[config.mk]
export PLATFORM = asap7
export DESIGN_NAME = kbd_char_queue
export DESIGN_NICKNAME = d
export VERILOG_FILES = /design/src/rtl/kbd_pkg.sv /design/src/rtl/kbd_char_queue_sync_fifo.sv /design/src/rtl/kbd_char_queue.sv
export SDC_FILE = /design/constraint.sdc
export NUM_CORES = 1
export LEC_CHECK = 0
export BUFFER_PORTS_ARGS = -buffer_cell BUFx2_ASAP7_75t_R
export CORE_MARGIN = 1
export CORE_UTILIZATION = 61
export CORNER = BC
export DETAILED_ROUTE_END_ITERATION = 12
export PLACE_DENSITY = 0.86
export SKIP_LAST_GASP = 1
export SYNTH_ARGS = -nofsm -noshare
export SYNTH_HDL_FRONTEND = slang
export SYNTH_SLANG_ARGS = --single-unit
[constraint.sdc]
# times in ps, capacitances in fF
create_clock -name clock -period 570 [get_ports clock]
set_input_delay 57 -clock clock [delete_from_list [all_inputs] [get_ports clock]]
set_output_delay 57 -clock clock [all_outputs]
set_load 1 [all_outputs]
[src/rtl/kbd_pkg.sv]
// Shared constants for the keyboard character queue.
// Holds scancode prefixes, the parser state encoding and the keyboardChar bit layout.
package kbd_pkg;

    localparam logic [7:0] SC_EXT   = 8'hE0;
    localparam logic [7:0] SC_BREAK = 8'hF0;

    typedef enum logic [1:0] {
        ST_IDLE      = 2'd0,
        ST_EXT       = 2'd1,
        ST_BREAK     = 2'd2,
        ST_EXT_BREAK = 2'd3
    } kbd_state_e;

    localparam int KC_NONEMPTY      = 15;
    localparam int KC_OVF           = 14;
    localparam int KC_EXT           = 8;
    localparam int KEY_WORD_DEFAULT = 62;

endpackage

[src/rtl/kbd_char_queue_sync_fifo.sv]
// Small synchronous FIFO with extra-bit pointers.
// Flush beats push; push into a full FIFO is accepted only alongside a real pop.
module sync_fifo #(
    parameter int WIDTH = 9,
    parameter int DEPTH = 8
) (
    input  logic             clock,
    input  logic             reset,
    input  logic             push,
    input  logic             pop,
    input  logic             flush,
    input  logic [WIDTH-1:0] din,
    output logic             full,
    output logic             empty,
    output logic [WIDTH-1:0] head
);
    localparam int AW = $clog2(DEPTH);

    logic [AW:0]      rd_ptr_q, rd_ptr_d;
    logic [AW:0]      wr_ptr_q, wr_ptr_d;
    logic [AW:0]      count;
    logic [WIDTH-1:0] mem_q [DEPTH];
    logic [WIDTH-1:0] mem_d [DEPTH];
    logic             pop_ok;
    logic             push_ok;

    always_comb begin
        count    = wr_ptr_q - rd_ptr_q;
        empty    = (count == '0);
        full     = (count == (AW+1)'(DEPTH));
        pop_ok   = pop & ~empty & ~flush;
        push_ok  = push & ~flush & (~full | pop_ok);
        rd_ptr_d = rd_ptr_q;
        wr_ptr_d = wr_ptr_q;
        mem_d    = mem_q;
        if (flush) begin
            rd_ptr_d = wr_ptr_q;
        end else begin
            if (pop_ok) rd_ptr_d = rd_ptr_q + 1'b1;
            if (push_ok) begin
                mem_d[wr_ptr_q[AW-1:0]] = din;
                wr_ptr_d = wr_ptr_q + 1'b1;
            end
        end
        head = mem_q[rd_ptr_q[AW-1:0]];
    end

    // Storage needs no reset: head is masked by empty in the consumer.
    always_ff @(posedge clock) begin
        mem_q <= mem_d;
        if (reset) begin
            rd_ptr_q <= '0;
            wr_ptr_q <= '0;
        end else begin
            rd_ptr_q <= rd_ptr_d;
            wr_ptr_q <= wr_ptr_d;
        end
    end

endmodule

[src/rtl/kbd_char_queue.sv]
// PS/2 scancode filter and key-press queue behind dmem's memory-mapped keyboard word.
// Valid/ready: scan_valid is a one-cycle strobe with no backpressure; a hit CPU read pops the head.
module kbd_char_queue
    import kbd_pkg::*;
#(
    parameter int DEPTH      = 8,
    parameter int inputAbits = 32,
    parameter int Abits      = 12,
    parameter int KEY_WORD   = KEY_WORD_DEFAULT
) (
    input  logic                  clock,
    input  logic                  reset,
    input  logic                  scan_valid,
    input  logic [7:0]            scan_code,
    input  logic                  mem_rd,
    input  logic                  mem_wr,
    input  logic [inputAbits-1:0] addr,
    input  logic [31:0]           din,
    output logic [15:0]           keyboardChar,
    output logic                  irq_key,
    output logic [1:0]            state_dbg
);
    kbd_state_e state_q, state_d;
    logic       ovf_q, ovf_d;
    logic       hit, pop_req, flush_req;
    logic       push_req;
    logic [8:0] push_data;
    logic       full, empty;
    logic [8:0] head;
    logic       unused_bits;

    assign unused_bits = ^{addr[inputAbits-1:Abits+2], addr[1:0], din[31:1]};

    always_comb begin
        hit       = (addr[Abits+1:2] == Abits'(KEY_WORD));
        pop_req   = mem_rd & hit;
        flush_req = mem_wr & hit & din[0];
    end

    // Break sequences are swallowed whole; 0xF0 inside a break is the discarded code.
    always_comb begin
        state_d   = state_q;
        push_req  = 1'b0;
        push_data = {1'b0, scan_code};
        if (scan_valid) begin
            case (state_q)
                ST_IDLE: begin
                    if (scan_code == SC_EXT)        state_d = ST_EXT;
                    else if (scan_code == SC_BREAK) state_d = ST_BREAK;
                    else                            push_req = 1'b1;
                end
                ST_EXT: begin
                    if (scan_code == SC_BREAK) begin
                        state_d = ST_EXT_BREAK;
                    end else if (scan_code != SC_EXT) begin
                        push_req  = 1'b1;
                        push_data = {1'b1, scan_code};
                        state_d   = ST_IDLE;
                    end
                end
                default: state_d = ST_IDLE;
            endcase
        end
        if (flush_req) state_d = ST_IDLE;
    end

    always_comb begin
        ovf_d = ovf_q;
        if (flush_req)                           ovf_d = 1'b0;
        else if (push_req & full & ~pop_req)     ovf_d = 1'b1;
    end

    always_ff @(posedge clock) begin
        if (reset) begin
            state_q <= ST_IDLE;
            ovf_q   <= 1'b0;
        end else begin
            state_q <= state_d;
            ovf_q   <= ovf_d;
        end
    end

    sync_fifo #(
        .WIDTH (9),
        .DEPTH (DEPTH)
    ) u_fifo (
        .clock (clock),
        .reset (reset),
        .push  (push_req),
        .pop   (pop_req),
        .flush (flush_req),
        .din   (push_data),
        .full  (full),
        .empty (empty),
        .head  (head)
    );

    always_comb begin
        keyboardChar              = 16'h0000;
        keyboardChar[KC_NONEMPTY] = ~empty;
        keyboardChar[KC_OVF]      = ovf_q;
        if (!empty) begin
            keyboardChar[KC_EXT] = head[8];
            keyboardChar[7:0]    = head[7:0];
        end
        irq_key   = ~empty;
        state_dbg = state_q;
    end

endmodule

==> impl_metrics.csv, run 1 <==
group,metric,value,unit
run_status,run_status,"complete, no violations",
power_and_ir_drop,ir_drop,0.00294,V
job,drv_cap,0,
worst_setup_path,worstPathRequired,513,ps
clocking,cts.sink_count,83,
routing,drt_wl_total,1.30,mm
floorplan,io_pins,96,
power_and_ir_drop,power.density,8180,nW/um^2
sta,tightestPinTransition,170,ps
floorplan,num_rows,37,
clocking,cts_resized,0,
sta,holdWs,21.1,ps
grt,grt_pass1_wl,2.10,mm
routing,drt_iter0_markers,112,
worst_setup_path,critPathMaxStageDelay,89,ps
sta,grt_setup_unrepaired,"false",
finish,final_util,0.664,
clocking,numCtsBuffers,9,
worst_setup_path,crit_chain,"INVx1, OA211x2, OR3x1, OA211x2, BUFx2",
sta,maxSlewViolCount,0,
routing,drtAntennaViolNets,0,
worst_setup_path,crit_path_frequent_cell,"OA211x2",
sta,period_share,0.672,
yosys,synth.distinct_cells,34,
worst_setup_path,crit_path_max_fanout,22,
floorplan,start_util,0.634,
routing,vias,4777,
finish,areaGrowthSynthToFinish,4.73,%
place,io_buffers,39,
sta,setup_viol,0,
grt,grt_pass1_vias,4472,
yosys,synth_seq_cells,83,
yosys,yosysWarnings,1,
worst_setup_path,critical_path_class,"reg2out",
clocking,root_buffer,"BUFx2",
grt,grt_max_degree,49,
finish,n_fill_cell,533,
finish,layout-drive-gt1-share,0.293,
clocking,htreeDepth,3,
worst_setup_path,crit_arrival,326,ps
clocking,clock_path_buffers,2,
floorplan,chipWidth,12.3,um
sta,fin_setup_tns,0,ps
place,dp_hpwl,872,um
clocking,path_clk_slew,28,ps
sta,fin_ws,187,ps
yosys,synth_area_per_cell,0.119,sq um
yosys,synth_cells,548,
routing,wl_per_cell,2.03,um
place,dp_slack,208,ps
worst_hold_path,hold_path_class,"in2reg",
worst_setup_path,cp-end-kind,"primary output",
power_and_ir_drop,power_leakage,44.4,nW
clocking,cts_tree,"built",
place,gp_congestion,0.558,
grt,grt_usage,0.106,
worst_setup_path,cp_slowest_cell,"DFFHQNx1",
clocking,cts_hold_buf,0,
yosys,yosysSeqAreaShare,0.372,
floorplan,die-height,12.3,um
floorplan,die-area,152,sq um
sta,layout_min_cycle_time,383,ps
grt,overflow,0,
yosys,syn_area,65.0,sq um
routing,drcViolationCount,0,
clocking,postCtsSetupBuffers,0,
finish,final_nets,635,
routing,vias_per_cell,7.50,
floorplan,core-area,102,sq um
sta,finalHoldViolations,0,
sta,skew,4.24,ps
finish,antenna_cells,0,
sta,relSlewSlack,0.468,
clocking,clk-insertion-delay-late,48,ps
worst_setup_path,cp-start-kind,"flop",
sta,max_freq,2610,MHz
routing,dr.pass1.iters,4,
## metal layers
metal	vias up	track usage	wire length, um
M1	1847	-	-
M2	2547	0.244	454
M3	343	0.223	642
M4	40	0.0259	161
M5	0	0.0254	37
M6	0	0	0
M7	-	0	0
## kinds of logic after synthesis
family,share of synthesized area
AO/OA/AOI/OAI,0.220
XOR/XNOR,0.0222
buffers and inverters,0.121
flip-flops,0.372
other,0.000673
AND/OR/NAND/NOR,0.264
## per-stage QoR
stage | instance area (sq um) | cells | power (W)
floorplan | 65.2 | 552 | 0.000405
finish | 68.1 | 637 | 0.000557
global placement | 66.3 | 621 | 0.000416
CTS | 68.1 | 637 | 0.000556
detailed placement | 66.3 | 621 | 0.000419
global route | 68.1 | 637 | 0.000569
## where the power goes
group	internal (W)	switching [W]	total, W	leakage [nW]
clock network	0.0000689	0.0000774	0.000146	1.39
logic	0.0000600	0.0000515	0.000111	29.8
registers	0.000278	0.0000210	0.000299	13.2
total	0.000407	0.000150	0.000557	44.4
## flip-flops by register name, summed over array words and instances (netlist names)
name,count
ovf_q,1
state_dbg,2
u_fifo.mem_q,72
u_fifo.rd_ptr_q,4
u_fifo.wr_ptr_q,4
## layout by cell type (no fill, tap or decap), drive strengths merged
cell and instances:
INV 90, DFFHQN 83, AND3 76, AO21 59, BUF 54, NAND2 47, OA211 40, OR3 26
OA21 19, AOI21 13, AND2 9, NOR2 9, XNOR2 7, AND4 7, OR4 5, TIELO 5
OAI21 2, XOR2 2, OR2 2, OR5 2, AND5 2, NAND3 1, AOI22 1, AOI221 1
AOI211 1
## worst paths after layout
check / from / endpoint / slack [ps] / cells after the start
worst max-delay path: u_fifo.rd_ptr_q[0]$_SDFFE_PP0P_ / keyboardChar[1] / 187 / 5
worst min-delay path: reset / u_fifo.rd_ptr_q[0]$_SDFFE_PP0P_ / 21 / 2
worst max register to register: u_fifo.rd_ptr_q[0]$_SDFFE_PP0P_ / u_fifo.mem_q[57]$_DFFE_PP_ / 198 / 7
worst min register to register: u_fifo.mem_q[19]$_DFFE_PP_ / u_fifo.mem_q[19]$_DFFE_PP_ / 39 / 1
## cell type report
| type | count | area [sq um] | share of cell area |
|---|---|---|---|
| clock buffer | 14 | 1.63 | 0.0240 |
| tap | 74 | 2.16 | 0.0317 |
| tie | 5 | 0.219 | 0.00321 |
| inverter | 88 | 3.89 | 0.0572 |
| multi-input combinational | 331 | 32.9 | 0.483 |
| sequential | 83 | 24.2 | 0.356 |
| timing repair buffer | 40 | 2.93 | 0.0430 |
| clock inverter | 2 | 0.146 | 0.00214 |
## critical path, delay by kind of cell (launching register included)
kind	cells	cell delay [ps]
flops	1	89
compound gates	2	80
simple gates	1	22
buf+inv	2	83
## synth_stat cells (all sizes together)
cell type	n	area (sq um)
DFFHQN	83	24.2
AOI22	1	0.146
OR4	5	0.510
AND5	2	0.408
AND4	7	0.729
INV	88	3.89
XOR2	2	0.321
NAND3	1	0.160
NAND2	47	4.40
AOI21	13	1.52
OR3	26	2.27
NOR2	9	0.787
XNOR2	7	1.12
AO21	59	5.42
OA21	19	1.94
BUF	45	3.98
AOI221	1	0.204
AND3	76	6.66
TIELO	1	0.0437
OA211	40	4.67
OAI21	2	0.233
OR2	2	0.175
AND2	9	0.787
OR5	2	0.233
AOI211	1	0.175
Note: power is estimated with default switching activity, not from simulation.
==> run 2, diff against run 1 <==
ABC_AREA = 1   (was default)
CORE_UTILIZATION = 58   (was 61)
PLACE_DENSITY = 0.81   (was 0.86)
clock period = 387 ps   (was 570 ps; I/O delays follow)
==> run 2 against run 1 <==
Net effect:
- sequential cell count did not move
- die area rose by 29%
- sequential power rose by 38%
- cell area rose by 26%
- core utilization fell by 5.8 points
- sequential share of layout area fell by 7.4 points
- non-clock buffer count rose by 7
- via count rose by 16%
- synthesized area rose by 28%
- count of clock-buffer cells in the layout fell by 3
- critical path depth rose by 1
- synthesized cell count rose by 24%
==> impl_metrics.csv, run 2 <==
group,metric,value,unit
worst_hold_path,hold_end,"u_fifo.wr_ptr_q[3]$_SDFFE_PP0P_",
place,post-place-cells,764,
worst_setup_path,cp-start-kind,"flop",
clocking,clk-insertion-delay-late,48,ps
sta,maxSlewViolCount,0,
worst_hold_path,hold_path_class,"in2reg",
finish,final_nets,764,
sta,layout_min_cycle_time,359,ps
grt,grt_usage,0.101,
worst_hold_path,hold_depth,2,
finish,mostFrequentLayoutCells,"INVx1 (103), NAND2x1 (97), OAI21x1 (84)",
run_status,run_status,"complete, no violations",
clocking,clock_path_buffers,2,
routing,route.m4.wl,165,um
worst_setup_path,cp_slowest_cell,"NOR2x1",
routing,dr_wl_m3,771,um
floorplan,die-height,14.0,um
routing,wl_m2,605,um
power_and_ir_drop,power.density,9580,nW/um^2
grt,grt_max_degree,52,
worst_setup_path,reg2reg_depth,11,
routing,drcViolationCount,0,
clocking,cts_resized,0,
floorplan,io_pins,96,
worst_setup_path,worstReg2RegStart,"u_fifo.rd_ptr_q[0]$_SDFFE_PP0P_",
yosys,yosysWarnings,1,
job,drv_cap,0,
yosys,synth_comb_area_leader,"simple AND/OR/NAND/NOR gates",
yosys,synth_area_per_cell,0.123,sq um
place,dp_hpwl,1.13,mm
worst_setup_path,r2r-end,"u_fifo.mem_q[0]$_DFFE_PP_",
yosys,synth-xor-area-share,0.0154,
floorplan,die-area,196,sq um
power_and_ir_drop,power_leakage,52.3,nW
yosys,yosysSeqAreaShare,0.290,
worst_hold_path,hp-start,"reset",
finish,layout_commonest_cell,"INVx1",
clocking,postCtsSetupBuffers,0,
finish,antenna_cells,0,
worst_setup_path,critical_path_class,"reg2out",
sta,period_share,0.927,
worst_setup_path,worstPathRequired,348,ps
routing,drt_iter0_markers,76,
yosys,synth_cells,681,
sta,grt_setup_unrepaired,"false",
floorplan,chipWidth,14.0,um
finish,n_fill_cell,737,
clocking,cts.sink_count,83,
yosys,synth_compound_area_frac,0.253,
finish,fin_cells,777,
yosys,synth_fa_ha_area_frac,0,
finish,largest_register,"u_fifo.mem_q",
yosys,synth.area.top_cells,"DFFHQNx1 (29%), NAND3x1 (15%), OAI21x1 (12%)",
clocking,path_clk_slew,18,ps
yosys,syn_area,83.5,sq um
sta,fin_setup_tns,0,ps
worst_setup_path,crit_path_max_fanout,20,
worst_setup_path,r2r_slack,91,ps
place,gp_congestion,0.556,
sta,skew,2.47,ps
clocking,cts_tree,"built",
clocking,numCtsBuffers,9,
worst_setup_path,crit_arrival,320,ps
power_and_ir_drop,ir_drop,0.00279,V
finish,reg_top3,"u_fifo.mem_q x72, u_fifo.rd_ptr_q x4, u_fifo.wr_ptr_q x4",
yosys,yosys.area_share.simple,0.319,
sta,relSlewSlack,0.467,
finish,areaGrowthSynthToFinish,2.97,%
sta,max_freq,2790,MHz
routing,dr.pass1.iters,4,
sta,tightestPinTransition,170,ps
worst_setup_path,crit_chain,"INVx1, NOR2x1, AOI22x1, AO21x1, AOI21x1, BUFx2",
routing,wl_per_cell,2.03,um
finish,multiInputGateArea,49.0,sq um
grt,grt_pass1_wl,2.52,mm
finish,layout-drive-gt1-share,0.129,
worst_setup_path,critPathMaxStageDelay,94,ps
yosys,synth_top_area_share,0.290,
sta,finalHoldViolations,0,
power_and_ir_drop,power.total,0.000824,W
place,io_buffers,39,
grt,grt_pass1_vias,5222,
yosys,synth_common_cells,"INVx1 (103), NAND2x1 (97), OAI21x1 (84)",
yosys,synth_seq_cells,83,
yosys,async_reset_ff_frac,0,
routing,vias,5521,
grt,overflow,0,
yosys,synth_largest_area_cell,"DFFHQNx1",
yosys,synth_ff_type,"DFFHQNx1",
sta,setup_viol,0,
routing,drtAntennaViolNets,0,
yosys,synth.distinct_cells,29,
yosys,yosysMostFrequentCell,"INVx1",
floorplan,core-area,142,sq um
worst_setup_path,worst-path-buf-inv,2,
floorplan,num_rows,44,
routing,vias_per_cell,7.11,
worst_setup_path,crit_family,"simple AND/OR/NAND/NOR gates",
clocking,root_buffer,"BUFx4",
finish,largest_reg_flops,72,
worst_setup_path,cp-end-kind,"primary output",
clocking,htreeDepth,3,
clocking,cts_hold_buf,0,
finish,register_area,24.2,sq um
floorplan,start_util,0.589,
routing,drt_wl_total,1.57,mm
-- run 2: cell types whose count changed after synthesis, sizes merged, moves of 20 or more --
cell   change
AND3      -63
INV       +21
NAND2     +52
NAND3     +79
NOR2      +20
OA211     -40
OAI21     +82
OR3       -25
-- run 2: how the worst max path moves through the flow --
| stage | start | to | slack, ps | cells after the start |
|---|---|---|---|---|
| finish | u_fifo.rd_ptr_q[0]$_SDFFE_PP0P_ | keyboardChar[8] | 28 | 6 |
| global route | u_fifo.rd_ptr_q[0]$_SDFFE_PP0P_ | keyboardChar[8] | 17 | 6 |
| CTS | u_fifo.rd_ptr_q[0]$_SDFFE_PP0P_ | keyboardChar[8] | 29 | 6 |
| detailed placement | u_fifo.rd_ptr_q[0]$_SDFFE_PP0P_ | keyboardChar[8] | 85 | 6 |
| global placement | u_fifo.rd_ptr_q[0]$_SDFFE_PP0P_ | keyboardChar[6] | 86 | 6 |
| floorplan | u_fifo.rd_ptr_q[0]$_SDFFE_PP0P_ | keyboardChar[7] | 152 | 7 |
-- run 2: layout make-up --
cell class / instances / share of cell area
Tie cell: 5 / 0.00254
Clock inverter: 2 / 0.00170
Timing Repair Buffer: 47 / 0.0426
Tap cell: 88 / 0.0298
Clock buffer: 11 / 0.0148
Sequential cell: 83 / 0.281
Multi-Input combinational cell: 432 / 0.570
Inverter: 109 / 0.0571
-- run 2: kinds of logic (layout without fill, tap and decap cells) --
kind of cell    Yosys count  in the layout
other cells               1              5
flops                    83             83
simple gates            234            234
compound gates          190            190
buf+inv                 165            169
xor+xnor                  8              8
-- run 2: metrics by stage --
stage | hold WS [ps] | cell area [sq um] | utilization | worst slack (ps)
floorplan | 35.3 | 83.7 | - | 152
CTS | 4.78 | 86.0 | 0.607 | 29.1
detailed placement | 37.5 | 84.6 | 0.597 | 84.6
finish | 5.33 | 86.0 | 0.607 | 28.3
global placement | 36.8 | 84.6 | 0.597 | 86.1
global route | 3.52 | 86.0 | 0.607 | 16.7
-- run 2: layer usage --
| layer | part of all wire | GRT usage |
|---|---|---|
| M7 | 0 | 0 |
| M6 | 0 | 0 |
| M5 | 0.020 | 0.0259 |
| M4 | 0.10 | 0.0213 |
| M3 | 0.49 | 0.200 |
| M2 | 0.38 | 0.244 |
-- run 2: where the power goes --
part,internal (W),leakage (nW),total [W],switching (W)
clock network,0.0000820,1.10,0.000194,0.000112
logic,0.0000767,37.7,0.000216,0.000139
registers,0.000395,13.5,0.000414,0.0000194
total,0.000554,52.3,0.000824,0.000270
==> run 3, diff against run 2 <==
==> constraint.sdc (replaced) <==
# times in ps, capacitances in fF
create_clock -name clock -period 387 [get_ports clock]
set_input_delay 77.4 -clock clock [delete_from_list [all_inputs] [get_ports clock]]
set_output_delay 77.4 -clock clock [all_outputs]
set_load 1 [all_outputs]
==> run 3 against run 2 <==
Net effect:
- core utilization up 0.50 points
- first-iteration DRC count is 3.9% higher
- sequential share of layout area fell by 0.23 points
- critical endpoint is now keyboardChar[5]
==> impl_metrics.csv, run 3 (synthesized netlist as in run 2, its figures left out) <==
group,metric,value,unit
sta,setup_viol,0,
routing,wl_per_cell,1.98,um
floorplan,start_util,0.589,
grt,grt_pass1_vias,5229,
clocking,root_buffer,"BUFx4",
routing,drt_iter0_markers,79,
routing,vias,5507,
place,gp_congestion,0.549,
grt,grt_pass1_wl,2.55,mm
clocking,clk-insertion-delay-late,48,ps
routing,drcViolationCount,0,
routing,wl_m2,598,um
floorplan,num_rows,44,
worst_setup_path,worstPathRequired,310,ps
finish,reg_top3,"u_fifo.mem_q x72, u_fifo.rd_ptr_q x4, u_fifo.wr_ptr_q x4",
worst_setup_path,critPathMaxStageDelay,44,ps
finish,mostFrequentLayoutCells,"INVx1 (102), NAND2x1 (97), OAI21x1 (84)",
worst_setup_path,crit_path_max_fanout,13,
worst_setup_path,cp_slowest_cell,"AOI21x1",
finish,layout-drive-gt1-share,0.137,
routing,route.m4.wl,150,um
sta,layout_min_cycle_time,370,ps
clocking,cts_hold_buf,0,
finish,final_util,0.612,
job,drv_cap,0,
floorplan,die-height,14.0,um
worst_setup_path,cp-start-kind,"flop",
sta,skew,2.48,ps
finish,final_nets,765,
floorplan,io_pins,96,
clocking,path_clk_slew,19,ps
clocking,numCtsBuffers,9,
power_and_ir_drop,power_leakage,52.9,nW
sta,fin_setup_tns,0,ps
worst_setup_path,worst-path-buf-inv,4,
finish,largest_reg_flops,72,
routing,dr.pass1.iters,4,
grt,grt_usage,0.102,
power_and_ir_drop,power.density,9910,nW/um^2
sta,relSlewSlack,0.642,
routing,drtAntennaViolNets,0,
floorplan,core-area,142,sq um
sta,maxSlewViolCount,0,
worst_setup_path,crit_arrival,293,ps
clocking,clock_path_buffers,2,
run_status,run_status,"complete, no violations",
clocking,cts.sink_count,83,
worst_setup_path,crit_chain,"BUFx3, INVx2, NAND2x1, OAI21x1, AOI21x1, INVx1, AOI21x1, AOI21x1, BUFx2",
sta,grt_setup_unrepaired,"false",
sta,max_freq,2700,MHz
routing,vias_per_cell,7.05,
sta,tightestPinTransition,114,ps
grt,overflow,0,
worst_setup_path,crit_family,"compound AO/OA/AOI/OAI gates",
worst_hold_path,hp-start,"ovf_q$_SDFFE_PP0P_",
worst_setup_path,cp-end-kind,"primary output",
clocking,cts_tree,"built",
grt,grt_max_degree,49,
routing,dr_wl_m3,767,um
finish,areaGrowthSynthToFinish,3.82,%
worst_setup_path,worstReg2RegStart,"u_fifo.rd_ptr_q[1]$_SDFFE_PP0P_",
sta,finalHoldViolations,0,
worst_setup_path,critPathLaunch,"u_fifo.rd_ptr_q[2]$_SDFFE_PP0P_",
finish,largest_register,"u_fifo.mem_q",
power_and_ir_drop,ir_drop,0.00273,V
worst_setup_path,critical_path_class,"reg2out",
clocking,htreeDepth,3,
floorplan,die-area,196,sq um
place,io_buffers,39,
worst_setup_path,crit_path_frequent_cell,"AOI21x1",
finish,layout_commonest_cell,"INVx1",
finish,antenna_cells,0,
worst_hold_path,hold_path_class,"reg2reg",
place,dp_hpwl,1.12,mm
routing,drt_wl_total,1.55,mm
floorplan,chipWidth,14.0,um
sta,period_share,0.957,
worst_setup_path,r2r_slack,86,ps
-- run 3: cell type report --
class / count / area, sq um
clock inverter: 2 / 0.175
inverter: 109 / 4.93
multi-input combinational: 432 / 49.1
tie: 5 / 0.219
tap: 88 / 2.57
timing repair buffer: 48 / 3.81
clock buffer: 14 / 1.74
fill: 724 / 55.1
sequential: 83 / 24.2
-- run 3: repair_timing --
| action | in CTS | in global routing |
|---|---|---|
| setup endpoints to repair | 9 | 9 |
| setup buffers | 0 | 0 |
| pin swaps | 0 | 0 |
| gates resized for setup | 1 | 1 |
-- run 3: metal layers --
| metal | part of all wire | global-route usage | vias up |
|---|---|---|---|
| M7 | 0 | 0 | - |
| M2 | 0.39 | 0.243 | 2994 |
| M4 | 0.097 | 0.0232 | 28 |
| M1 | - | - | 2195 |
| M6 | 0 | 0 | 0 |
| M5 | 0.020 | 0.0261 | 0 |
| M3 | 0.50 | 0.201 | 290 |
-- run 3: worst paths after layout --
| check | end | depth (start not counted) |
|---|---|---|
| max reg2reg | u_fifo.mem_q[9]$_DFFE_PP_ | 11 |
| min reg2reg | ovf_q$_SDFFE_PP0P_ | 1 |
| max | keyboardChar[5] | 9 |
| min | ovf_q$_SDFFE_PP0P_ | 1 |
-- run 3: power breakdown --
group	internal (W)	switching, W	leakage (nW)
Sequential	0.000395	0.0000193	13.5
Clock	0.000112	0.000117	1.53
Combinational	0.0000772	0.000138	37.9
Total	0.000584	0.000275	52.9
-- run 3: through the flow --
stage / worst slack [ps] / total power, W / hold WS, ps / instance area [sq um] / instances
finish: 16.6 / 0.000859 / 36.6 / 86.7 / 781
floorplan: 113 / 0.000622 / 35.3 / 83.7 / 685
detailed placement: 45.3 / 0.000642 / 36.4 / 84.7 / 765
CTS: 5.70 / 0.000860 / 36.8 / 86.7 / 781
global placement: 44.3 / 0.000637 / 36.6 / 84.7 / 765
global route: 4.42 / 0.000881 / 39.2 / 86.7 / 781
